`src/rtl/vram_pkg.sv`:
```
// rtl/vram_pkg.sv - shared constants and zoom encoding for the VdRam zoom writer
package vram_pkg;

  localparam int SRC_W   = 160;
  localparam int SRC_H   = 120;
  localparam int PIX_W   = 8;
  localparam int VRAM_AW = 17;
  localparam int ROM_AW  = 15;
  localparam int DIM_W   = 9;

  typedef enum logic [2:0] {
    ZOOM_QUARTER = 3'd0,
    ZOOM_HALF    = 3'd1,
    ZOOM_NATIVE  = 3'd2,
    ZOOM_DOUBLE  = 3'd3
  } zoom_e;

  // Output geometry per zoom code; codes above ZOOM_DOUBLE reuse its row.
  localparam logic [DIM_W-1:0] ZOOM_W [4] = '{9'd40, 9'd80, 9'd160, 9'd320};
  localparam logic [DIM_W-1:0] ZOOM_H [4] = '{9'd30, 9'd60, 9'd120, 9'd240};
  localparam logic [3:0]       ZOOM_UPSCALE = 4'b1000;
  localparam logic [1:0]       ZOOM_SHIFT [4] = '{2'd2, 2'd1, 2'd0, 2'd1};

endpackage

```
`src/rtl/zoom_geometry.sv`:
```
// rtl/zoom_geometry.sv - maps a latched zoom code to output size and source shift
module zoom_geometry
  import vram_pkg::*;
#(
  parameter int SRC_W = vram_pkg::SRC_W,
  parameter int SRC_H = vram_pkg::SRC_H
) (
  input  logic [2:0]       zoom,
  output logic [DIM_W-1:0] out_w,
  output logic [DIM_W-1:0] out_h,
  output logic             upscale,
  output logic [1:0]       shift_amt
);

  logic [1:0] idx;

  always_comb begin
    idx = 2'd3;
    case (zoom)
      ZOOM_QUARTER: idx = 2'd0;
      ZOOM_HALF:    idx = 2'd1;
      ZOOM_NATIVE:  idx = 2'd2;
      default:      idx = 2'd3;
    endcase
  end

  assign upscale   = ZOOM_UPSCALE[idx];
  assign shift_amt = ZOOM_SHIFT[idx];

  // upscale: output = source << shift, source index = output >> shift
  assign out_w = upscale ? DIM_W'(SRC_W << shift_amt) : DIM_W'(SRC_W >> shift_amt);
  assign out_h = upscale ? DIM_W'(SRC_H << shift_amt) : DIM_W'(SRC_H >> shift_amt);

endmodule

```
`src/rtl/vram_zoom_writer.sv`:
```
// rtl/vram_zoom_writer.sv - fills VdRam with a nearest-neighbour scaled copy of the source image
module vram_zoom_writer
  import vram_pkg::*;
#(
  parameter int SRC_W = vram_pkg::SRC_W,
  parameter int SRC_H = vram_pkg::SRC_H,
  parameter int PIX_W = vram_pkg::PIX_W
) (
  input  logic               pclk,
  input  logic               reset,
  input  logic               start,
  input  logic [2:0]         zoom_level,
  output logic [ROM_AW-1:0]  src_addr,
  input  logic [PIX_W-1:0]   src_data,
  output logic               wr_en,
  output logic [VRAM_AW-1:0] wr_addr,
  output logic [PIX_W-1:0]   wr_data,
  output logic               busy,
  output logic               done
);

  localparam logic [1:0] ST_IDLE  = 2'd0;
  localparam logic [1:0] ST_RUN   = 2'd1;
  localparam logic [1:0] ST_FLUSH = 2'd2;
  localparam logic [1:0] ST_DONE  = 2'd3;

  logic [1:0]         state;
  logic [2:0]         zoom_q;
  logic [DIM_W-1:0]   x, y, nx, ny, sx_n, y_mask;
  logic [DIM_W-1:0]   geo_w, geo_h;
  logic               upscale;
  logic [1:0]         shift_amt;
  logic [ROM_AW-1:0]  row_base, row_step, nrow;
  logic               last_x, last_y;
  logic               s1_valid, s2_valid, flush_cnt;
  logic [VRAM_AW-1:0] wr_cnt;

  zoom_geometry #(
    .SRC_W (SRC_W),
    .SRC_H (SRC_H)
  ) u_geom (
    .zoom      (zoom_q),
    .out_w     (geo_w),
    .out_h     (geo_h),
    .upscale   (upscale),
    .shift_amt (shift_amt)
  );

  // Next pixel in raster order; the row base only moves when the source row changes.
  always_comb begin
    last_x   = (x == geo_w - 1'b1);
    last_y   = (y == geo_h - 1'b1);
    nx       = last_x ? '0 : x + 1'b1;
    ny       = last_x ? y + 1'b1 : y;
    y_mask   = DIM_W'((1 << shift_amt) - 1);
    row_step = '0;
    if (last_x) begin
      if (!upscale)
        row_step = ROM_AW'(SRC_W << shift_amt);
      else if ((ny & y_mask) == '0)
        row_step = ROM_AW'(SRC_W);
    end
    nrow = row_base + row_step;
    sx_n = upscale ? (nx >> shift_amt) : (nx << shift_amt);
  end

  assign busy = (state == ST_RUN) || (state == ST_FLUSH);
  assign done = (state == ST_DONE);

  always_ff @(posedge pclk or negedge reset) begin
    if (!reset) begin
      state     <= ST_IDLE;
      zoom_q    <= '0;
      x         <= '0;
      y         <= '0;
      row_base  <= '0;
      src_addr  <= '0;
      s1_valid  <= 1'b0;
      s2_valid  <= 1'b0;
      flush_cnt <= 1'b0;
      wr_cnt    <= '0;
      wr_en     <= 1'b0;
      wr_addr   <= '0;
      wr_data   <= '0;
    end else begin
      s1_valid <= 1'b0;
      s2_valid <= s1_valid;
      wr_en    <= s2_valid;
      if (s2_valid) begin
        wr_addr <= wr_cnt;
        wr_data <= src_data;
        wr_cnt  <= wr_cnt + 1'b1;
      end

      case (state)
        ST_IDLE: begin
          if (start) begin
            zoom_q   <= zoom_level;
            x        <= '0;
            y        <= '0;
            row_base <= '0;
            src_addr <= '0;
            wr_cnt   <= '0;
            s1_valid <= 1'b1;
            state    <= ST_RUN;
          end
        end
        ST_RUN: begin
          if (last_x && last_y) begin
            flush_cnt <= 1'b0;
            state     <= ST_FLUSH;
          end else begin
            x        <= nx;
            y        <= ny;
            row_base <= nrow;
            src_addr <= nrow + ROM_AW'(sx_n);
            s1_valid <= 1'b1;
          end
        end
        ST_FLUSH: begin
          flush_cnt <= 1'b1;
          if (flush_cnt)
            state <= ST_DONE;
        end
        default: state <= ST_IDLE;
      endcase
    end
  end

endmodule

```
`config.mk`:
```
export PLATFORM = asap7
export DESIGN_NAME = vram_zoom_writer
export DESIGN_NICKNAME = d
export VERILOG_FILES = /design/src/rtl/vram_pkg.sv /design/src/rtl/zoom_geometry.sv /design/src/rtl/vram_zoom_writer.sv
export SDC_FILE = /design/constraint.sdc
export NUM_CORES = 1
export LEC_CHECK = 0
export ABC_AREA = 0
export BUFFER_PORTS_ARGS = -buffer_cell BUFx2_ASAP7_75t_R
export CAP_MARGIN = 20
export CORE_MARGIN = 1
export CORE_UTILIZATION = 30
export CORNER = BC
export CTS_CLUSTER_SIZE = 30
export DETAILED_ROUTE_END_ITERATION = 10
export HOLD_SLACK_MARGIN = 12.0
export PLACE_DENSITY_LB_ADDON = 0.1
export SLEW_MARGIN = 20
export SYNTH_ARGS = -nofsm -noshare
export SYNTH_HDL_FRONTEND = slang
export SYNTH_HIERARCHICAL = 1
export SYNTH_MINIMUM_KEEP_SIZE = 0
export SYNTH_SLANG_ARGS = --single-unit
```
`constraint.sdc`:
```
# times in ps, capacitances in fF
create_clock -name pclk -period 695 [get_ports pclk]
set_clock_uncertainty 15 [all_clocks]
set_input_delay 0 -clock pclk [delete_from_list [all_inputs] [get_ports pclk]]
set_output_delay 0 -clock pclk [all_outputs]
set_load 3 [all_outputs]
```
======== Word-level counts from Yosys, hierarchy flattened ========
Index checks and enable logic that the tools add are counted.
storage, ports and cells
  flip-flop bits (word level) ............. 99
  bits of input ports ..................... 14
  output and inout port bits .............. 43
cells by class
  $add $sub $neg .......................... 8
  $lt $le $gt $ge ......................... 2
  equal/unequal tests ..................... 11
  shift operators ......................... 7
  mux-type cells .......................... 36
  bitwise gates (word level) .............. 2
  reductions and logical operators ........ 11
operators by type and width
  kind                     number
  $mux W15                 5
  $mux W9                  8
  $pmux W15 S2             2
  $mux W17                 3
  $pmux W9 S2              2
  $add A9 B1 Y9 const B    2
  $eq A9 B9 Y1             2
  $sub A9 B1 Y9 const B    2
  $add A17 B1 Y17 const B  1
  $add A15 B15 Y15         1
  $add A15 B9 Y15          1
  $shl A8 B2 Y15 const A   1
  $pmux W2 S3              2
  $mux W2                  5
  $and A9 B9 Y9            1
  $logic_not A9 Y1         1
  $shl A1 B2 Y9 const A    1
  $shl A7 B2 Y9 const A    1
  $shl A9 B2 Y9            1
  $shr A7 B2 Y9 const A    1
  $shr A8 B2 Y9 const A    1
  $shr A9 B2 Y9            1
  $sub A9 B2 Y9 const B    1
  $mux W8                  1
  other kinds (20)         30

======== Logic depth before layout (Yosys ltp) ========
Gate-level depths: netlist of run 1.
  depth in word-level cells ............... 20
  gate-level depth with buffers ........... 19
  gate-level depth less buffers ........... 17

======== Modules after synthesis ========
Netlist of run 1, hierarchy kept.
modules (own cells, without submodules)
  module            times used  cells each  area an instance (um^2)  seq. area each (um^2)
  vram_zoom_writer  1           679         92.175                   35.634
  zoom_geometry     1           23          1.662                    0.000

======== Worst setup path before layout of run 1 ========
OpenSTA, ideal clock, no wires.
  path kind ............................... register to register
  from .................................... register zoom_q[2]
  to ...................................... register src_addr[14]
  library setup time ...................... 14.9 ps
  data arrival time ....................... 478.2 ps
  setup slack ............................. 186.9 ps
  stages on the path, launching flop included .. 19
  buffers on the path ..................... 2
  period minus slack after synthesis ...... 508.1 ps
  path through ............................ DFFASRHQNx1 INVx1 OR3x2 INVx3 BUFx2 OR5x2 OR5x1 INVx1 OR3x1 BUFx2 AND5x1 FAx1 MAJx2 MAJx2 AO221x1 NOR2x2 AND5x2 XNOR2x1 AO32x2
on the way
  elaborated cells between the ends (all ways) .. 39
RTL lines
  what                                            line                     source
  start: declaration                              vram_zoom_writer.sv:28   logic [2:0] zoom_q;
  start signal: assignment                        vram_zoom_writer.sv:98   zoom_q <= zoom_level;
  $eq A3 B2 Y1 (tied with other cells)            zoom_geometry.sv:19      case (zoom)
  $pmux W2 S3 (*)                                 zoom_geometry.sv:19
  $not A2 Y3 (not written as such)                zoom_geometry.sv:28      assign shift_amt = ZOOM_SHIFT[idx];
  $bmux W2 S2                                     zoom_geometry.sv:28
  $mux W2 (not written as such) (2 in a row)      zoom_geometry.sv:28
  $shr A7 B2 Y9 or $shl A7 B2 Y9 (tied branches)  zoom_geometry.sv:32      assign out_h = upscale ? DIM_W'(SRC_H << shift_amt) : DIM_W'(SRC_H >> shift_amt);
  $mux W9 (*)                                     zoom_geometry.sv:32
  net geo_h[5]                                    vram_zoom_writer.sv:30   logic [DIM_W-1:0] geo_w, geo_h;
  $sub A9 B1 Y9 (*)                               vram_zoom_writer.sv:52   last_y = (y == geo_h - 1'b1);
  $eq A9 B9 Y1 (*)                                vram_zoom_writer.sv:52
  $logic_and A1 B1 Y1 (*)                         vram_zoom_writer.sv:109  if (last_x && last_y) begin
  $ne A2 B2 Y1 (no source line) (*)               -
  $reduce_and A3 Y1 (no source line) (*)          -
  end signal: assignment                          vram_zoom_writer.sv:116  src_addr <= nrow + ROM_AW'(sx_n);
  end: declaration                                vram_zoom_writer.sv:13   output logic [ROM_AW-1:0] src_addr,
The timed path passes the listed nets; every way through them passes the cells marked *. The select of a mux whose other input is x is not followed.
A chain may end at the register's enable or synchronous reset.

======== Worst setup path after layout of run 1 ========
Same ends and word-level chain as after synthesis.

==> impl_metrics.py, run 1 <==
metrics = {
    "run_status": {
        "outcome": "finished clean",
    },
    "finish": {
        "antenna_cells": 0,
        "final_nets": 907,
        "utilization_pct": 35.4,
        "drive_gt1_share_pct": 34.6,
        "syn_to_final_growth_pct": 16.9,
    },
    "global_routing": {
        "grt_max_degree": 56,
        "grt_pass1_vias": 6547,
        "grt_overflow_total": 0,
        "track_usage_pct": 6.54,
        "grt_pass1_wl_um": 3290,
    },
    "critical_path": {
        "r2r_end": "src_addr[14]",
        "r2r_start": "zoom_q[2]",
        "cp_max_fo": 28,
        "r2r_slack_ps": 147,
        "end_kind": "flip-flop",
        "cp.required_ps": 717,
        "start_kind": "flip-flop",
        "reg2reg_depth": 16,
        "worstPathArrival_ps": 570,
        "crit_type": "flip-flop to flip-flop",
    },
    "power": {
        "intPower_uw": 211,
        "p_seq_share_pct": 46.9,
        "p_sw_share_pct": 29.6,
        "p_comb_share_pct": 8.8,
        "ir_drop_mv": 0.944,
        "clockPowerShare_pct": 44.3,
        "power.density_nw_per_um2": 2740,
        "power_leakage_uw": 0.0669,
        "switching_power_uw": 88.7,
    },
    "yosys": {
        "synth-seq-cells": 94,
        "syn_avg_cell_area_sq_um": 0.134,
        "synthFlopType": "DFFASRHQNx1",
        "synthDistinctLibCells": 45,
        "synth_top_area_share_pct": 38.0,
        "syn_inst": 702,
        "ys.warnings.count": 33,
        "async_flop_share_pct": 100,
        "syn_area_sq_um": 93.8,
        "yosysSeqAreaShare_pct": 38.0,
        "yosysTopAreaCell": "DFFASRHQNx1",
        "synth_area_leaders": "DFFASRHQNx1, AO21x1, OA21x2",
    },
    "timing": {
        "finalSetupTns_ps": 0,
        "final_max_slew_viol_count": 0,
        "max-slew-margin-rel_pct": 37.6,
        "fmax_ghz": 1.82,
        "period_minus_slack_ps": 548,
        "fin_crit_sh_pct": 78.9,
        "hold_viol": 0,
        "worst_slew_pin_slew_ps": 200,
        "rsz0062_at_grt": "false",
        "setup_viol": 0,
        "setup_slack_ps": 147,
    },
    "hold_path": {
        "min_path_type": "input port to async pin",
    },
    "clock_network": {
        "cts_buffers": 9,
        "cts_sinks": 94,
        "path_clk_slew_ps": 23,
        "cts-htree-levels": 3,
        "clkLatencyLatePin_ps": 51,
        "tritoncts": "done",
        "postCtsSetupBuffers": 0,
        "clockRootBuffer": "BUFx4",
        "clockBufferDepth": 2,
    },
    "drt": {
        "avgRoutedWirePerCell_um": 1.99,
        "drc": 0,
        "totalWireLength_um": 2040,
        "vias_per_cell": 6.68,
        "drt_iter0_drc": 142,
        "first_pass_iters": 4,
        "vias": 6850,
        "ant_nets": 0,
    },
    "place": {
        "port_buffers": 56,
        "routabilityCongestion": 0.552,
        "dp_hpwl_um": 1390,
        "dp_worst_setup_slack_ps": 155,
    },
    "die": {
        "rows": 65,
        "die-area_sq_um": 387,
        "die_y_um": 19.7,
        "core_area_sq_um": 310,
        "start_util_pct": 30.3,
        "die_w_um": 19.7,
        "ios": 57,
    },
    "run": {
        "cap_violations": 0,
    },
}
==> routing by layer <==
layer,track usage (%),vias to the layer above,wire length [um]
M7,0,-,0
M1,-,2663,-
M4,1.51,33,111
M6,0,0,0
M3,13.8,241,1040
M5,1.32,0,33
M2,15.1,3913,856
==> flip-flops by register name, indices dropped and copies added (netlist names), 2 cells and up <==
signal and flops:
row_base 10, src_addr 15, state 2, wr_addr 17, wr_cnt 17, wr_data 8, x 9, y 9
zoom_q 3
==> Yosys cell counts (2+ instances only) <==
cell type	number
AND4x1	10
OA31x2	3
DFFASRHQNx1	94
AOI221x1	3
OR3x1	41
NAND2x1	50
OAI22x1	2
AO21x1	57
BUFx2	47
OAI21x1	24
OR5x1	3
AOI21x1	7
XOR2x2	21
INVx1	77
OR2x2	17
NOR2x1	17
OA22x2	2
AO32x1	9
AOI22x1	2
MAJx2	4
XNOR2x2	20
AND2x2	40
OA21x2	44
OA211x2	4
XNOR2x1	5
NOR2x2	2
OR4x1	12
AND5x1	5
NOR3x1	5
OR3x2	2
AOI211x1	3
AO221x1	8
NAND3x1	2
TIEHIx1	2
AND3x1	48
==> per-stage QoR <==
step	hold WS [ps]	cell area [sq um]	total power, uW	std cells
3_5_place_dp	-0.774	103	164	941
4_1_cts	12.6	110	304	1026
5_1_grt	13.5	110	311	1026
2_1_floorplan	-31.9	98.1	157	799
6_report	13.7	110	300	1026
3_3_place_gp	-0.878	103	164	941
==> worst max-delay path, cell delays in order, from the launching register on <==
cell and delay, ps:
DFFASRHQNx1 41, INVx1 19, OR3x2 23, INVx3 20, OR5x2 54, OR5x1 35
INVx1 11, OR3x1 35, AND5x1 39, FAx1 58, MAJx2 34, MAJx2 23
AO221x1 30, NOR2x2 15, AND5x2 31, XNOR2x1 16, AO32x2 21
==> power groups by stage <==
stage,registers [uW],clock network (uW),logic (uW)
floorplan,145,0,11.8
global placement,145,0,18.3
detailed placement,145,0,18.4
CTS,141,137,26.2
global route,141,142,28.2
finish,141,133,26.4
==> cell families (layout without fill, tap and decap cells) <==
logic type / Yosys count / in the layout / share of synthesized area (%)
AOI/OAI and AO/OA: 172 / 172 / 20.3
DFF: 94 / 94 / 38.0
xor gates and xnor gates: 46 / 46 / 7.94
buffers and inverters: 126 / 223 / 7.41
other: 3 / 100 / 0.140
adders and majority gates: 5 / 5 / 0.777
and+or+nand+nor: 256 / 256 / 25.4
==> final cells by class <==
type	count	area [sq um]
Clock inverter	3	0.277
Timing Repair Buffer	130	9.54
Tap cell	130	3.79
Multi-Input combinational cell	479	51.1
Tie cell	100	4.37
Sequential cell	94	35.6
Inverter	78	3.44
Fill cell	1520	200
Clock buffer	12	1.56
==> layout by cell type, fill, tap and decap left out, types with 4 or more instances in the layout <==
cell type      n
AO221x1        8
INVx1         77
AND2x2        40
OAI21x1       24
OR2x2         17
XNOR2x2       20
BUFx4          9
AO32x1         9
TIELOx1        5
XOR2x2        21
AOI21x1        7
AND4x1        10
OA211x2        4
BUFx3          4
NOR2x1        17
AND5x1         5
OA21x2        44
DFFASRHQNx1   94
AO21x1        57
BUFx2        126
TIEHIx1       95
NAND2x1       50
AND3x1        48
XNOR2x1        5
MAJx2          4
NOR3x1         5
OR4x1         12
OR3x1         41
==> worst max-delay path by stage <==
stage	from	end	slack (ps)	cells after the start
after CTS	zoom_q[1]	src_addr[14]	151	16
after detailed placement	zoom_q[1]	src_addr[14]	155	16
after floorplan	zoom_q[2]	src_addr[14]	187	18
after global placement	zoom_q[2]	src_addr[14]	160	16
after global routing	zoom_q[1]	src_addr[14]	131	16
final	zoom_q[2]	src_addr[14]	147	16
==> timing repair <==
item	CTS	global route
resized for setup	0	0
hold buffers	70	0
endpoints found under the hold margin	73	0
Note: power is estimated with default switching activity, not from simulation.
==> inputs of run 2 (changes only) <==
==> constraint.sdc (replaced) <==
# times in ps, capacitances in fF
create_clock -name pclk -period 469 [get_ports pclk]
set_clock_uncertainty 15 [all_clocks]
set_input_delay 0 -clock pclk [delete_from_list [all_inputs] [get_ports pclk]]
set_output_delay 0 -clock pclk [all_outputs]
set_load 3 [all_outputs]
==> impl_metrics.py, run 2 (synthesis results as in run 1) <==
metrics = {
    "die": {
        "core_area_sq_um": 310,
        "rows": 65,
        "start_util_pct": 30.3,
        "ios": 57,
        "die_y_um": 19.7,
        "die-area_sq_um": 387,
        "die_w_um": 19.7,
    },
    "timing": {
        "hold_viol": 0,
        "setup_viol": 0,
        "final_max_slew_viol_count": 0,
        "rsz0062_at_grt": "false",
        "finalSetupTns_ps": 0,
        "hold_slack_ps": 14.0,
        "fin_crit_sh_pct": 97.3,
        "max-slew-margin-rel_pct": 50.9,
        "fmax_ghz": 2.19,
        "period_minus_slack_ps": 456,
        "worst_slew_pin_slew_ps": 157,
    },
    "power": {
        "power_leakage_uw": 0.0705,
        "total_power_uw": 430,
        "switching_power_uw": 146,
        "clockPowerShare_pct": 41.7,
        "p_sw_share_pct": 33.9,
        "p_comb_share_pct": 9.7,
        "p_seq_share_pct": 48.6,
        "intPower_uw": 284,
        "power.density_nw_per_um2": 3800,
        "ir_drop_mv": 1.36,
    },
    "clock_network": {
        "path_clk_slew_ps": 24,
        "clockRootBuffer": "BUFx4",
        "tritoncts": "done",
        "clockBufferDepth": 2,
        "cts_buffers": 9,
        "cts_sinks": 94,
        "cts-htree-levels": 3,
        "clkLatencyLatePin_ps": 52,
        "cts_resized": 0,
    },
    "critical_path": {
        "reg2reg_depth": 17,
        "crit_type": "flip-flop to flip-flop",
        "r2r_start": "zoom_q[1]",
        "r2r_end": "src_addr[14]",
        "worstSetupStartpoint": "zoom_q[1]",
        "end_kind": "flip-flop",
        "cp.required_ps": 492,
        "crit_end": "src_addr[14]",
        "start_kind": "flip-flop",
        "cp_max_fo": 5,
        "r2r_slack_ps": 13,
        "worstPathArrival_ps": 480,
    },
    "global_routing": {
        "grt_pass1_wl_um": 3330,
        "grt_max_degree": 48,
        "grt_pass1_vias": 6579,
        "use_m3_pct": 14.1,
        "grt_use_m4_pct": 1.43,
        "track_usage_pct": 6.74,
        "grt_overflow_total": 0,
        "grt_use_m2_pct": 15.5,
        "top_usage_layer": "M2",
    },
    "drt": {
        "drc": 0,
        "vias_per_cell": 6.71,
        "drt_iter0_drc": 86,
        "first_pass_iters": 4,
        "vias": 7135,
        "ant_nets": 0,
        "avgRoutedWirePerCell_um": 2.01,
        "totalWireLength_um": 2130,
    },
    "finish": {
        "final_nets": 943,
        "drive_gt1_share_pct": 37.6,
        "reg.largest.list": "wr_addr (17), wr_cnt (17), src_addr (15)",
        "instances_no_fill": 1063,
        "layout_common_cells": "BUFx2, TIEHIx1, DFFASRHQNx1, INVx1, AO21x1",
        "final_common_cell": "BUFx2",
        "antenna_cells": 0,
        "utilization_pct": 36.5,
        "syn_to_final_growth_pct": 20.6,
    },
    "place": {
        "port_buffers": 56,
        "routabilityCongestion": 0.553,
        "dp_hpwl_um": 1460,
        "dp_cells": 962,
    },
    "run_status": {
        "outcome": "finished clean",
    },
    "hold_path": {
        "min_path_type": "flip-flop to flip-flop",
    },
    "run": {
        "cap_violations": 0,
    },
}
==> run 2: cell count changes in the layout (fill, tap and decap cells not counted), moves of 2 or more <==
cell / change
BUFx12: -2
INVx1: -3
INVx4: +2
BUFx2: +10
BUFx3: +25
INVx2: +3
==> run 2: cell type report <==
| cell class | instances | area, sq um |
|---|---|---|
| Clock buffer | 9 | 0.919 |
| Clock inverter | 7 | 1.09 |
| Fill cell | 1555 | 197 |
| Inverter | 78 | 3.48 |
| Multi-Input combinational cell | 479 | 51.3 |
| Sequential cell | 94 | 35.6 |
| Tap cell | 130 | 3.79 |
| Tie cell | 100 | 4.37 |
| Timing Repair Buffer | 166 | 12.6 |
==> run 2: per-stage QoR <==
| stage | worst slack (ps) | area (sq um) |
|---|---|---|
| 6_report | 12.5 | 113 |
| 5_1_grt | 1.81 | 113 |
| 4_1_cts | 2.93 | 113 |
| 3_5_place_dp | 6.94 | 105 |
| 3_3_place_gp | 11.0 | 105 |
| 2_1_floorplan | -13.4 | 98.4 |
==> run 2: worst min path at each step <==
stage	end	startpoint	cells past startpoint	slack [ps]
2_1_floorplan	flush_cnt	reset	0	-32
3_3_place_gp	wr_data[2]	src_data[2]	2	-1
3_5_place_dp	wr_data[2]	src_data[2]	2	-0.8
4_1_cts	state[0]	start	7	12
5_1_grt	zoom_q[0]	zoom_level[0]	8	15
6_report	s2_valid	s1_valid	1	14
==> run 2: timing repair <==
action / 4_1_cts / 5_1_grt
hold buffers: 80 / 0
endpoints found under the setup margin: 0 / 3
setup buffers: 0 / 5
endpoints found under the hold margin: 120 / 0
==> run 2: layer usage <==
| metal | up-vias | routed length, um |
|---|---|---|
| M6 | 0 | 0 |
| M2 | 4060 | 896 |
| M1 | 2737 | - |
| M7 | - | 0 |
| M4 | 49 | 110 |
| M3 | 289 | 1080 |
| M5 | 0 | 47 |
==> run 2: power by group through the flow <==
| stage | Clock, uW | Sequential, uW | Combinational (uW) |
|---|---|---|---|
| floorplan | 0 | 215 | 17.5 |
| global placement | 0 | 216 | 27.5 |
| CTS | 184 | 209 | 40.9 |
| finish | 179 | 209 | 41.6 |
| global route | 191 | 209 | 44.4 |
| detailed placement | 0 | 216 | 27.6 |
==> run 2: worst max-delay path, stage by stage (launching register included) <==
cell and delay, ps:
DFFASRHQNx1 45, INVx2 11, NOR2x1 11, AND2x2 17, OR5x2 43, XNOR2x1 19, AO221x1 28, NOR3x1 17
AND5x2 34, FAx1 21, XNOR2x2 25, XNOR2x2 26, MAJx2 22, AO221x1 29, NOR2x2 15, AND5x2 26
XNOR2x1 15, AO32x2 21
